## src/rtl/sdm_dec_pkg.sv

```systemverilog
// -----------------------------------------------------------------------------
// sdm_dec_pkg
// Shared constants and width helpers for the sigma-delta bitstream decimator.
//   CIC_ORDER      : number of integrator / comb stages
//   OUT_W          : PCM output width
//   cic_width()    : register width that holds R^3 without loss (3*log2r + 1)
//   cic_out_shift(): right shift that maps the raw comb result onto OUT_W bits
// -----------------------------------------------------------------------------
package sdm_dec_pkg;

  localparam int CIC_ORDER      = 3;
  localparam int OUT_W          = 16;
  localparam int LOG2_DECIM_MIN = 6;
  localparam int LOG2_DECIM_MAX = 10;

  // Width needed for integrators and comb delays; modulo-2^W wrap is harmless
  // because the comb differences recover the exact result.
  function automatic int cic_width(input int log2r);
    return CIC_ORDER * log2r + 1;
  endfunction

  // Raw result spans [0, R^3] = [0, 2^(3*log2r)]; drop the low bits so the
  // top of the range lands just above the 16-bit full scale (then saturates).
  function automatic int cic_out_shift(input int log2r);
    return CIC_ORDER * log2r - OUT_W;
  endfunction

endpackage

```

## src/rtl/sdm_cic_comb.sv

```systemverilog
// -----------------------------------------------------------------------------
// sdm_cic_comb
// One CIC comb stage: comb_out = comb_in - previous comb_in (sampled on step).
// Ports:
//   clk      in  clock
//   rst      in  asynchronous active-high reset (delay register -> 0)
//   step     in  decimated-rate strobe; advances the delay register
//   comb_in  in  W-bit stage input
//   comb_out out W-bit stage output (combinational difference, wraps mod 2^W)
// -----------------------------------------------------------------------------
module sdm_cic_comb
  import sdm_dec_pkg::*;
#(
  parameter int W = cic_width(6)
) (
  input  logic         clk,
  input  logic         rst,
  input  logic         step,
  input  logic [W-1:0] comb_in,
  output logic [W-1:0] comb_out
);

  logic [W-1:0] dly_r;

  // Delay register: remembers this stage's input from the previous strobe.
  always_ff @(posedge clk or posedge rst) begin
    if (rst) begin
      dly_r <= {W{1'b0}};
    end else if (step) begin
      dly_r <= comb_in;
    end
  end

  assign comb_out = comb_in - dly_r;

endmodule

```

## src/rtl/sdm_decimator.sv

```systemverilog
// -----------------------------------------------------------------------------
// sdm_decimator
// Converts a 1-bit delta-sigma bitstream into 16-bit unsigned PCM using a
// 3rd-order CIC decimator with ratio R = 2^LOG2_DECIM (LOG2_DECIM in 6..10).
// Samples leave through a valid/ready register with a sticky overrun flag.
//
// Ports:
//   clk          in   single clock, rising edge
//   rst          in   asynchronous active-high reset
//   en           in   consume one bitstream bit this cycle; low = filter holds
//   sd_in        in   bitstream (1 -> +1, 0 -> 0)
//   out_data     out  16-bit PCM sample
//   out_valid    out  out_data holds an unconsumed sample
//   out_ready    in   consumer accepts when out_valid && out_ready
//   overrun      out  sticky: a sample was overwritten before being taken
//   clr_overrun  in   synchronous clear of overrun (a same-cycle set wins)
//
// Build option SDM_DEC_INPUT_SYNC_EN:
//   defined   - sd_in passes a 2-flop synchronizer (free-running on clk).
//               The two reset-zero synchronizer outputs are not fed to the
//               filter, so the first sample arrives R+2 cycles after reset.
//   undefined - sd_in feeds the first integrator directly (same clock domain).
// -----------------------------------------------------------------------------
module sdm_decimator
  import sdm_dec_pkg::*;
#(
  parameter int LOG2_DECIM = 6
) (
  input  logic             clk,
  input  logic             rst,
  input  logic             en,
  input  logic             sd_in,
  output logic [OUT_W-1:0] out_data,
  output logic             out_valid,
  input  logic             out_ready,
  output logic             overrun,
  input  logic             clr_overrun
);

  localparam int W     = cic_width(LOG2_DECIM);
  localparam int SHIFT = cic_out_shift(LOG2_DECIM);

  logic                  x_s;
  logic                  en_eff_s;
  logic                  strobe_s;
  logic [LOG2_DECIM-1:0] cnt_r;
  logic [W-1:0]          i1_r;
  logic [W-1:0]          i2_r;
  logic [W-1:0]          i3_r;
  logic [W-1:0]          c1_s;
  logic [W-1:0]          c2_s;
  logic [W-1:0]          c3_s;
  logic [W-1:0]          shifted_s;
  logic [OUT_W-1:0]      sample_s;
  logic                  handshake_s;
  logic                  overrun_set_s;
  logic [OUT_W-1:0]      out_data_r;
  logic                  out_valid_r;
  logic                  overrun_r;

`ifdef SDM_DEC_INPUT_SYNC_EN
  logic       sync1_r;
  logic       sync2_r;
  logic [1:0] prime_r;

  // Two-flop synchronizer plus a fill counter; the filter only starts once
  // real input bits have reached the second flop.
  always_ff @(posedge clk or posedge rst) begin
    if (rst) begin
      sync1_r <= 1'b0;
      sync2_r <= 1'b0;
      prime_r <= 2'd0;
    end else begin
      sync1_r <= sd_in;
      sync2_r <= sync1_r;
      if (prime_r != 2'd2) begin
        prime_r <= prime_r + 2'd1;
      end
    end
  end

  assign x_s      = sync2_r;
  assign en_eff_s = en && (prime_r == 2'd2);
`else
  assign x_s      = sd_in;
  assign en_eff_s = en;
`endif

  // The R-th consumed bit of each frame is the decimation point.
  assign strobe_s = en_eff_s && (cnt_r == {LOG2_DECIM{1'b1}});

  // Integrator cascade and frame counter; each stage adds the previous
  // stage's old value, which is what delays the strobe-cycle bit into the
  // next frame.
  always_ff @(posedge clk or posedge rst) begin
    if (rst) begin
      i1_r  <= {W{1'b0}};
      i2_r  <= {W{1'b0}};
      i3_r  <= {W{1'b0}};
      cnt_r <= {LOG2_DECIM{1'b0}};
    end else if (en_eff_s) begin
      i1_r  <= i1_r + {{(W-1){1'b0}}, x_s};
      i2_r  <= i2_r + i1_r;
      i3_r  <= i3_r + i2_r;
      cnt_r <= cnt_r + {{(LOG2_DECIM-1){1'b0}}, 1'b1};
    end
  end

  sdm_cic_comb #(.W(W)) u_comb1 (
    .clk      (clk),
    .rst      (rst),
    .step     (strobe_s),
    .comb_in  (i3_r),
    .comb_out (c1_s)
  );

  sdm_cic_comb #(.W(W)) u_comb2 (
    .clk      (clk),
    .rst      (rst),
    .step     (strobe_s),
    .comb_in  (c1_s),
    .comb_out (c2_s)
  );

  sdm_cic_comb #(.W(W)) u_comb3 (
    .clk      (clk),
    .rst      (rst),
    .step     (strobe_s),
    .comb_in  (c2_s),
    .comb_out (c3_s)
  );

  // Scale the raw result to 16 bits; only the full-scale value R^3 overflows.
  always_comb begin
    shifted_s = c3_s >> SHIFT;
    if (|shifted_s[W-1:OUT_W]) begin
      sample_s = 16'hFFFF;
    end else begin
      sample_s = shifted_s[OUT_W-1:0];
    end
  end

  assign handshake_s   = out_valid_r && out_ready;
  assign overrun_set_s = strobe_s && out_valid_r && !out_ready;

  // Output register: a new sample always loads; a handshake without a new
  // sample retires the current one.
  always_ff @(posedge clk or posedge rst) begin
    if (rst) begin
      out_data_r  <= {OUT_W{1'b0}};
      out_valid_r <= 1'b0;
    end else if (strobe_s) begin
      out_data_r  <= sample_s;
      out_valid_r <= 1'b1;
    end else if (handshake_s) begin
      out_valid_r <= 1'b0;
    end
  end

  // Sticky overrun flag; a lost sample in the clear cycle keeps it set.
  always_ff @(posedge clk or posedge rst) begin
    if (rst) begin
      overrun_r <= 1'b0;
    end else if (overrun_set_s) begin
      overrun_r <= 1'b1;
    end else if (clr_overrun) begin
      overrun_r <= 1'b0;
    end
  end

  assign out_data  = out_data_r;
  assign out_valid = out_valid_r;
  assign overrun   = overrun_r;

endmodule

```

## config.mk

```make
export PLATFORM = asap7
export DESIGN_NAME = sdm_decimator
export DESIGN_NICKNAME = d
export VERILOG_FILES = /design/src/rtl/sdm_dec_pkg.sv /design/src/rtl/sdm_cic_comb.sv /design/src/rtl/sdm_decimator.sv
export SDC_FILE = /design/constraint.sdc
export NUM_CORES = 1
export LEC_CHECK = 0
export BUFFER_PORTS_ARGS = -buffer_cell BUFx4_ASAP7_75t_R
export CORE_MARGIN = 1
export CORE_UTILIZATION = 52
export CORNER = TC
export DETAILED_ROUTE_END_ITERATION = 8
export PLACE_DENSITY = 0.7
export SYNTH_ARGS = -nofsm -noshare
export SYNTH_HDL_FRONTEND = slang
export SYNTH_SLANG_ARGS = --single-unit
```

## constraint.sdc

```tcl
# times in ps, capacitances in fF
create_clock -name clk -period 1160 [get_ports clk]
set_input_delay 58 -clock clk [delete_from_list [all_inputs] [get_ports clk]]
set_output_delay 58 -clock clk [all_outputs]
set_load 10 [all_outputs]
```

Word-level counts from Yosys, hierarchy flattened
Cells that the tools add are included.
{ "totals": {"ff_bits": 138, "inputBits": 6, "output_inout_bits": 18, "word_cells": 30} }
{ "classes": {"addsub": 7, "n_eq_ne": 1, "n_mux": 5, "reduce_logical": 7} }
{ "op_table": {"columns": ["op", "n"], "rows": [
  ["subtractor 19 bit", 3],
  ["adder 19 bit", 2],
  ["adder 19 x 1 -> 19 bit", 1],
  ["2-to-1 mux 16 bit", 1],
  ["adder 6 x 1 -> 6 bit (second input constant)", 1],
  ["equality test 6 bit (second input constant)", 1],
  ["logical AND 1 bit", 4],
  ["2-to-1 mux 1 bit", 4],
  ["nonzero test 2 bit", 2],
  ["logical NOT 1 bit", 1]
]} }

Depth between registers and ports, before layout
Gate-level depths: netlist of the first run.
{ "logic_depth": {"ltp_word": 5, "ltp_mapped": 24, "ltp_nobuf": 23} }

By module
A second synthesis of the first run with hierarchy kept.
{ "hier_totals": {"hier_cells": 1294, "hier_area_um2": 178.911} }
{ "modules_own_cells": {"columns": ["mod", "instances", "cells_per_inst", "area_each_um2", "seq_area_each_um2"], "rows": [
  ["sdm_decimator", 1, 667, 92.044, 30.705],
  ["sdm_cic_comb", 3, 209, 28.956, 7.203]
]} }

Worst setup path after synthesis of the first run
Ideal clock, no wire load.
{ "synth_path": {"kind": "reg2reg", "from": "register i3_r[0]", "to": "register out_data_r[9], in the netlist out_data[9]", "setup_time_ps": 28.5, "t_arrival_ps": 760.9, "required_ps": 1131.5, "path_slack_ps": 370.6, "stages_incl_launch_ff": 25, "n_path_buf": 2, "synth_period_minus_slack_ps": 789.4, "path_cell_list": "DFFASRHQNx1 > BUFx2 > AND2x2 > FAx1 > INVx1 > FAx1 > INVx1 > FAx1 > INVx1 > FAx1 > INVx1 > FAx1 > MAJx2 > MAJx2 > MAJx2 > MAJx2 > OA211x2 > OR5x1 > AO211x2 > AND5x2 > NAND3x2 > AO21x2 > NAND2x2 > BUFx12f > AOI22x1"} }
{ "synth_via": {"elab_chain_len": 4} }
{ "synth_rtl": {"columns": ["element", "line_no", "text"], "rows": [
  ["start, declared", "sdm_decimator.sv:49", "logic [W-1:0] i3_r;"],
  ["start signal, assigned", "sdm_decimator.sv:99", "i3_r <= {W{1'b0}};"],
  ["start signal, assigned", "sdm_decimator.sv:104", "i3_r <= i3_r + i2_r;"],
  ["subtractor 19 bit", "sdm_cic_comb.sv:34", "assign comb_out = comb_in - dly_r;"],
  ["via c1_s[1]", "sdm_decimator.sv:50", "logic [W-1:0] c1_s;"],
  ["subtractor 19 bit", "sdm_cic_comb.sv:34", null],
  ["via c2_s[3]", "sdm_decimator.sv:51", "logic [W-1:0] c2_s;"],
  ["subtractor 19 bit", "sdm_cic_comb.sv:34", null],
  ["2-to-1 mux 16 bit", "sdm_decimator.sv:136", "if (|shifted_s[W-1:OUT_W]) begin"],
  ["end signal, assigned", "sdm_decimator.sv:150", "out_data_r <= {OUT_W{1'b0}};"],
  ["end signal, assigned", "sdm_decimator.sv:153", "out_data_r <= sample_s;"],
  ["end, declared", "sdm_decimator.sv:57", "logic [OUT_W-1:0] out_data_r;"]
]} }
The timed path passes the listed nets, and every way through them passes these cells.
A chain may end at the register's enable or synchronous reset.

Worst setup path in the final report of the first run
{ "layout_path": {"from": "register i3_r[0]", "to": "register out_data_r[0], in the netlist out_data[0]"} }
Same word-level chain as after synthesis.

==> impl_metrics.py, run 1 <==
metrics = {
    "sta": {
        "setup-tns-final_ps": 0,
        "fmax_mhz": 1200,
        "period_minus_slack_ps": 833.5,
        "worstMarginPinSlew_ps": 229.4,
        "hold_viol_final": 0,
        "setup_ws_ps": 326.5,
        "relSlewSlack_pct": 28.32,
        "fin_worst_skew_ps": 6.618,
        "rsz0062_at_grt": "false",
        "fin_crit_sh_pct": 71.85,
        "setup_viol": 0,
        "report.final.slew_viol_count": 0,
    },
    "routing": {
        "via_count": 9638,
        "drt_iter0_drc": 232,
        "via_per_inst": 7.139,
        "post_drt_wl_per_cell_um": 1.789,
        "wl_um": 2415,
        "ant_nets": 0,
        "drc": 0,
        "dr.pass1.iters": 4,
    },
    "floorplan": {
        "fp.dieH_um": 19.40,
        "die-area_um2": 376.3,
        "core-area_um2": 299.5,
        "io_pins": 24,
        "start_util_pct": 52.56,
        "die_w_um": 19.40,
        "core.rowCount": 64,
    },
    "placed_design": {
        "place_hpwl_um": 1783,
        "placement.io_buffers": 23,
        "place_area_um2": 165.4,
        "gp_congestion": 0.5362,
        "pre_cts_slack_ps": 330.0,
        "dpl.cell_count": 1317,
    },
    "synthesis": {
        "postSynth.asyncResetShare_pct": 100.0,
        "synthFlopType": "DFFASRHQNx1",
        "synthTopCellsByCount": "DFFASRHQNx1, XNOR2x2, AND2x2",
        "avgSynthCellArea_um2": 0.1456,
        "yosys.cell_types.count": 54,
        "syn_area_um2": 157.4,
        "syn_inst": 1081,
        "yosys-top-cells-area": "DFFASRHQNx1, XNOR2x2, XOR2x2",
        "yosys_register_bits": 138,
        "synth_most_common_cell": "DFFASRHQNx1",
        "synth-warning-count": 1,
        "ys_seq_area_share_pct": 33.23,
        "synth_top_cell_by_area": "DFFASRHQNx1",
        "synth_top_area_share_pct": 33.23,
    },
    "global_routing": {
        "grt_max_degree": 84,
        "grt_pass1_vias": 8901,
        "grt_usage_pct": 8.023,
        "grt_pass1_wl_um": 4100,
        "grt_overflow_total": 0,
    },
    "cts": {
        "tritoncts": "built",
        "root_buffer": "BUFx4",
        "cts_buffers": 17,
        "post_cts_resized": 0,
        "clock_path_buffers": 2,
        "htree_levels": 4,
        "clock_latency_ps": 85,
        "path_clk_slew_ps": 16,
        "cts_sinks": 138,
    },
    "layout": {
        "final_cells": 1350,
        "diodes": 0,
        "drive_gt1_share_pct": 44.60,
        "synthToLayoutAreaGrowth_pct": 8.436,
        "nNetsFinal": 1227,
        "fill_cells": 1585,
        "design_area_um2": 170.7,
    },
    "setup_path": {
        "cp-start-kind": "flip-flop",
        "arrival_ps": 891,
        "crit_path_max_fanout": 14,
        "required_ps": 1218,
        "path_class": "flip-flop to flip-flop",
        "end_kind": "flip-flop",
    },
    "min_path": {
        "hp-class": "primary input to flip-flop",
    },
    "run_status": {
        "status": "complete, no violations",
    },
    "run": {
        "drv_cap": 0,
    },
}
cell families (layout without fill, tap and decap cells):
group | after synthesis | after routing | share of synthesized area (%)
adder cells (fa/ha/maj) | 84 | 84 | 7.566
XOR/XNOR | 164 | 164 | 16.74
flip-flops | 138 | 138 | 33.23
AO/OA/AOI/OAI | 257 | 257 | 19.75
other | 1 | 138 | 0.02778
AND/OR/NAND/NOR | 296 | 296 | 17.39
buffers and inverters | 141 | 145 | 5.288
sequential cells by signal (all words and copies together), names as in the netlist, 6 cells and up:
name / flops
i1_r: 19
i2_r: 19
i3_r: 19
u_comb1.dly_r: 19
u_comb2.dly_r: 19
u_comb3.dly_r: 19
out_data: 16
cnt_r: 6
critical path: stages (launching register included):
cell         delay [ps]
DFFASRHQNx1          83
AND2x2               35
FAx1                 56
INVx1                23
FAx1                 20
INVx1                17
FAx1                 23
INVx1                27
FAx1                 72
INVx1                30
FAx1                 34
MAJx2                41
MAJx2                31
MAJx2                29
MAJx2                34
OA211x2              33
OR5x1                54
AO211x2              29
AND5x2               32
NAND3x2              17
AO21x2               27
NAND2x2              31
AOI22x1              23
cells in the final DEF, fill, tap and decap left out, drive strengths merged, types with 22 or more instances in the layout:
cell,Yosys,final
BUF,55,51
AOI22,22,22
NAND2,58,58
OR3,37,37
XOR2,65,65
INV,86,94
NOR2,27,27
AO21,49,49
AND2,88,88
DFFASRHQN,138,138
OR2,30,30
OA211,25,25
MAJ,72,72
OA21,71,71
XNOR2,99,99
TIEHI,1,138
path summary, 6_finish.rpt:
| check | from | to | slack [ps] | cells past startpoint |
|---|---|---|---|---|
| worst max-delay path | i3_r[0]$_DFFE_PP0P_ | out_data[0]$_DFFE_PP0P_ | 327 | 22 |
| worst min-delay path | out_ready | out_valid$_DFFE_PP0P_ | 5 | 3 |
| worst max register to register | i3_r[0]$_DFFE_PP0P_ | out_data[0]$_DFFE_PP0P_ | 327 | 22 |
| worst min register to register | out_data[10]$_DFFE_PP0P_ | out_data[10]$_DFFE_PP0P_ | 57 | 1 |
| max in group asynchronous | rst | i3_r[7]$_DFFE_PP0P_ | 966 | 3 |
| min in group asynchronous | rst | i1_r[0]$_DFFE_PP0P_ | 15 | 2 |
cell type report:
class                           instances  area [um^2]  share of cell area [%]
Tap cell                              128        3.732                   2.186
Clock inverter                          8       0.6707                  0.3929
Tie cell                              138        6.036                   3.536
Clock buffer                           24        4.578                   2.682
Inverter                               86        3.893                   2.280
Multi-Input combinational cell        801        96.75                   56.67
Sequential cell                       138        52.31                   30.64
Timing Repair Buffer                   27        2.741                   1.606
per-layer routing:
layer | track usage (%) | vias to the layer above | wire length (um)
M4 | 1.701 | 22 | 109
M1 | - | 3781 | -
M6 | 0 | 0 | 0
M7 | 0 | - | 0
M3 | 17.47 | 266 | 1313
M5 | 1.359 | 0 | 24
M2 | 18.26 | 5569 | 967
per-stage QoR:
stage / utilization, % / hold slack (ps)
CTS: 56.99 / 2.535
global placement: 55.22 / 56.86
detailed placement: 55.22 / 56.89
floorplan: - / 55.18
global route: 56.99 / 0.9276
finish: 56.99 / 4.802
what timing repair did:
action	CTS	global route
setup buffers	0	0
hold endpoints to repair	1	0
hold buffers	1	0
Power of run 1 is left out: the tool's default activity adds up to more than one toggle a clock period on the data nets, which glitch-free logic cannot reach.
==> run 2, diff against run 1 <==
==> constraint.sdc (replaced) <==
# times in ps, capacitances in fF
create_clock -name clk -period 850 [get_ports clk]
set_input_delay 42.5 -clock clk [delete_from_list [all_inputs] [get_ports clk]]
set_output_delay 42.5 -clock clk [all_outputs]
set_load 10 [all_outputs]
==> impl_metrics.py, run 2 (same netlist as run 1, synthesis figures left out) <==
metrics = {
    "cts": {
        "root_buffer": "BUFx4",
        "cts_sinks": 138,
        "cts_buffers": 17,
        "htree_levels": 4,
        "clock_path_buffers": 2,
        "path_clk_slew_ps": 19,
        "tritoncts": "built",
        "clock_latency_ps": 91,
    },
    "sta": {
        "period_minus_slack_ps": 814.1,
        "setup_viol": 0,
        "relSlewSlack_pct": 34.65,
        "fmax_mhz": 1228,
        "worstMarginPinSlew_ps": 209.1,
        "fin_crit_sh_pct": 95.77,
        "fin_worst_skew_ps": 7.393,
        "hold_viol_final": 0,
        "hold_ws_ps": 9.545,
        "report.final.slew_viol_count": 0,
        "setup-tns-final_ps": 0,
    },
    "global_routing": {
        "grt_usage_pct": 7.960,
        "grt_max_degree": 78,
        "grt_overflow_total": 0,
        "grt_pass1_vias": 8855,
        "grt_pass1_wl_um": 4058,
    },
    "layout": {
        "fill_cells": 1569,
        "ff_latch_area_um2": 52.31,
        "final_util_pct": 57.45,
        "nNetsFinal": 1236,
        "synthToLayoutAreaGrowth_pct": 9.307,
        "drive_gt1_share_pct": 45.00,
        "multi_input_area_um2": 96.90,
        "diodes": 0,
        "layout_common_cells": "DFFASRHQNx1, TIEHIx1, XNOR2x2",
    },
    "routing": {
        "via_count": 9579,
        "dr.pass1.iters": 5,
        "post_drt_wl_per_cell_um": 1.779,
        "drc": 0,
        "ant_nets": 0,
        "drt_iter0_drc": 223,
        "wl_um": 2418,
        "via_per_inst": 7.049,
    },
    "setup_path": {
        "end_kind": "flip-flop",
        "timing.rr.start": "u_comb1.dly_r[0]$_DFFE_PP0P_",
        "reg2reg_depth": 23,
        "arrival_ps": 875,
        "max_stage_delay_ps": 70,
        "cp-start-kind": "flip-flop",
        "crit_path_max_fanout": 7,
        "crit_chain": "INVx1, AND2x2, FAx1, INVx1, FAx1, INVx1, FAx1, INVx1, FAx1, INVx1, FAx1, MAJx2, MAJx2, MAJx2, MAJx2, OA211x2, OR5x1, AO211x2, AND5x2, NAND3x2, AO21x2, NAND2x2, AOI22x1",
        "slowest_stage": "FAx1",
        "r2r_slack_ps": 36,
        "cp-startpoint": "u_comb1.dly_r[0]$_DFFE_PP0P_",
        "required_ps": 911,
        "crit_buf_inv": 5,
        "path_class": "flip-flop to flip-flop",
        "r2r-end": "out_data[11]$_DFFE_PP0P_",
        "critPathTopFamily": "adder cells",
    },
    "run_status": {
        "status": "complete, no violations",
    },
    "placed_design": {
        "gp_congestion": 0.5308,
        "placement.io_buffers": 23,
        "place_hpwl_um": 1766,
    },
    "run": {
        "drv_cap": 0,
    },
    "min_path": {
        "min_path_cells": 3,
        "min_to": "i1_r[0]$_DFFE_PP0P_",
        "hp-class": "primary input to flip-flop",
        "hold_start": "sd_in",
    },
    "floorplan": {
        "fp.dieH_um": 19.40,
        "start_util_pct": 52.56,
        "io_pins": 24,
        "core.rowCount": 64,
        "die-area_um2": 376.3,
        "core-area_um2": 299.5,
        "die_w_um": 19.40,
    },
}
==> run 2: cell types whose count changed in the layout (fill, tap and decap cells not counted), sizes merged <==
cell,delta
CKINVDC,+3
NAND2,+1
BUF,+4
INV,+1
==> run 2: repair_timing <==
item                       in CTS  in global routing
hold endpoints to repair        6                  1
setup endpoints to repair       0                 14
hold buffers                    5                  1
setup buffers                   0                  2
resized for setup               0                  1
==> run 2: worst min-delay path, delay by kind of cell <==
kind / cells / cell delay [ps]
xor gates and xnor gates: 1 / 25
buffers and inverters: 1 / 22
and+or+nand+nor: 1 / 20
==> run 2: final cells by class <==
| cell class | count | area share (%) |
|---|---|---|
| multi-input cells | 802 | 56.31 |
| flip-flops and latches | 138 | 30.40 |
| tie cells | 138 | 3.508 |
| clock buffers | 20 | 2.296 |
| inverters | 86 | 2.262 |
| well taps | 128 | 2.169 |
| repair buffers | 35 | 1.957 |
| clock inverters | 12 | 1.101 |
==> run 2: layer usage <==
metal / GRT usage (%) / routed length, um / vias to the layer above
M7: 0 / 0 / -
M5: 1.659 / 34 / 0
M3: 17.54 / 1311 / 286
M2: 17.68 / 949 / 5468
M4: 1.578 / 122 / 24
M1: - / - / 3801
M6: 0 / 0 / 0
==> run 2: worst max-delay path by stage <==
stage / end / slack (ps) / depth (start not counted)
CTS: out_data[9]$_DFFE_PP0P_ / 23 / 23
global placement: out_data[3]$_DFFE_PP0P_ / 44 / 23
floorplan: out_data[9]$_DFFE_PP0P_ / 61 / 24
finish: out_data[11]$_DFFE_PP0P_ / 36 / 23
global route: out_data[11]$_DFFE_PP0P_ / -1 / 23
detailed placement: out_data[0]$_DFFE_PP0P_ / 30 / 23
==> run 2: through the flow <==
step	instances	setup slack [ps]	area (um^2)
after floorplan	1218	60.64	163.4
final	1359	35.94	172.1
after global placement	1318	43.52	165.5
after detailed placement	1318	29.66	165.5
after CTS	1355	23.09	171.7
after global routing	1359	-0.9591	172.1
Power of run 2 is left out for the same reason.
==> run 3, diff against run 2 <==
--- a/config.mk
+++ b/config.mk
@@ -11,6 +11,7 @@
 export CORNER = TC
 export DETAILED_ROUTE_END_ITERATION = 8
 export PLACE_DENSITY = 0.7
+export SETUP_SLACK_MARGIN = 50.0
 export SYNTH_ARGS = -nofsm -noshare
 export SYNTH_HDL_FRONTEND = slang
 export SYNTH_SLANG_ARGS = --single-unit
==> impl_metrics.py, run 3 (same netlist as run 1, synthesis figures left out) <==
metrics = {
    "sta": {
        "setup_viol": 0,
        "fin_crit_sh_pct": 92.23,
        "rsz0062_at_grt": "true",
        "setup-tns-final_ps": 0,
        "period_minus_slack_ps": 783.9,
        "fin_worst_skew_ps": 7.990,
        "relSlewSlack_pct": 32.76,
        "report.final.slew_viol_count": 0,
        "worstMarginPinSlew_ps": 215.2,
        "hold_viol_final": 0,
        "fmax_mhz": 1276,
    },
    "min_path": {
        "min_path_cells": 3,
        "hold_start": "sd_in",
        "hp-class": "primary input to flip-flop",
    },
    "setup_path": {
        "reg2reg_depth": 23,
        "timing.rr.start": "u_comb1.dly_r[0]$_DFFE_PP0P_",
        "cp-startpoint": "u_comb1.dly_r[0]$_DFFE_PP0P_",
        "cp-start-kind": "flip-flop",
        "arrival_ps": 845,
        "crit_path_max_fanout": 7,
        "path_class": "flip-flop to flip-flop",
        "required_ps": 911,
        "end_kind": "flip-flop",
    },
    "global_routing": {
        "grt_overflow_total": 0,
        "grt_usage_pct": 8.024,
        "grt_pass1_wl_um": 4088,
        "grt_max_degree": 78,
        "grt_pass1_vias": 8901,
    },
    "layout": {
        "nNetsFinal": 1245,
        "ff_latch_area_um2": 52.31,
        "diodes": 0,
        "multi_input_area_um2": 96.90,
        "drive_gt1_share_pct": 45.40,
        "fill_cells": 1577,
        "layout_common_cells": "DFFASRHQNx1, TIEHIx1, XNOR2x2",
        "synthToLayoutAreaGrowth_pct": 9.807,
    },
    "routing": {
        "ant_nets": 0,
        "via_per_inst": 7.057,
        "wl_um": 2430,
        "post_drt_wl_per_cell_um": 1.776,
        "drc": 0,
        "drt_iter0_drc": 204,
        "dr.pass1.iters": 6,
        "via_count": 9654,
    },
    "floorplan": {
        "core.rowCount": 64,
        "start_util_pct": 52.56,
        "die_w_um": 19.40,
        "core-area_um2": 299.5,
        "fp.dieH_um": 19.40,
        "die-area_um2": 376.3,
        "io_pins": 24,
    },
    "cts": {
        "clock_path_buffers": 2,
        "path_clk_slew_ps": 18,
        "tritoncts": "built",
        "clock_latency_ps": 91,
        "root_buffer": "BUFx4",
        "cts_buffers": 17,
        "htree_levels": 4,
        "cts_sinks": 138,
    },
    "run_status": {
        "status": "complete, no violations",
    },
    "run": {
        "drv_cap": 0,
    },
    "placed_design": {
        "gp_congestion": 0.5308,
        "placement.io_buffers": 23,
        "place_hpwl_um": 1766,
    },
}
==> run 3: cell types whose count changed in the layout (fill, tap and decap cells not counted), sizes merged <==
cell,before,now
BUF,55,64
==> run 3: worst max-delay path: stages (launching register included) <==
cell and delay (ps):
DFFASRHQNx1 62, INVx1 19, AND2x2 26, FAx1 52, INVx1 21, FAx1 24, INVx1 18, FAx1 28
INVx1 22, FAx1 60, INVx1 27, FAx1 30, MAJx2 37, MAJx2 31, MAJx2 29, MAJx2 33
OA211x2 33, OR5x1 52, AO211x2 28, AND5x2 32, NAND3x2 16, AO21x2 32, NAND2x2 23, AOI22x1 21
==> run 3: routing by layer <==
| metal | track usage [%] | vias up | routed length, um |
|---|---|---|---|
| M1 | - | 3820 | - |
| M2 | 17.76 | 5514 | 952 |
| M3 | 17.75 | 297 | 1326 |
| M4 | 1.578 | 23 | 117 |
| M5 | 1.648 | 0 | 33 |
| M6 | 0 | 0 | 0 |
| M7 | 0 | - | 0 |
==> run 3: final timing paths <==
check / to / slack, ps
min in group asynchronous: i1_r[0]$_DFFE_PP0P_ / 14
max in group asynchronous: u_comb1.dly_r[3]$_DFFE_PP0P_ / 653
hold reg to reg: out_data[4]$_DFFE_PP0P_ / 57
setup / recovery: out_data[9]$_DFFE_PP0P_ / 66
setup reg to reg: out_data[9]$_DFFE_PP0P_ / 66
hold / removal: i1_r[0]$_DFFE_PP0P_ / 9
==> run 3: repair_timing <==
item,CTS,global route
resized for setup,1,0
endpoints found under the setup margin,16,16
hold endpoints to repair,6,1
pin swaps,5,17
cloned,1,0
setup buffers,7,4
hold buffers,5,1
==> run 3: metrics by stage <==
step,setup WS (ps),hold slack (ps),instances,cell area [um^2],util (%)
2_1_floorplan,60.64,52.59,1218,163.4,-
3_3_place_gp,43.52,56.91,1318,165.5,55.25
3_5_place_dp,29.66,57.37,1318,165.5,55.25
4_1_cts,53.06,1.381,1363,172.5,57.57
5_1_grt,38.29,3.911,1368,172.9,57.72
6_report,66.06,9.358,1368,172.9,57.72
==> run 3: cell type report <==
class / instances / area share, %
clock inverter: 12 / 1.096
multi-input combinational: 802 / 56.05
tie: 138 / 3.492
clock buffer: 20 / 2.286
tap: 128 / 2.159
timing repair buffer: 44 / 2.404
inverter: 86 / 2.252
sequential: 138 / 30.26
Power of run 3 is left out for the same reason.
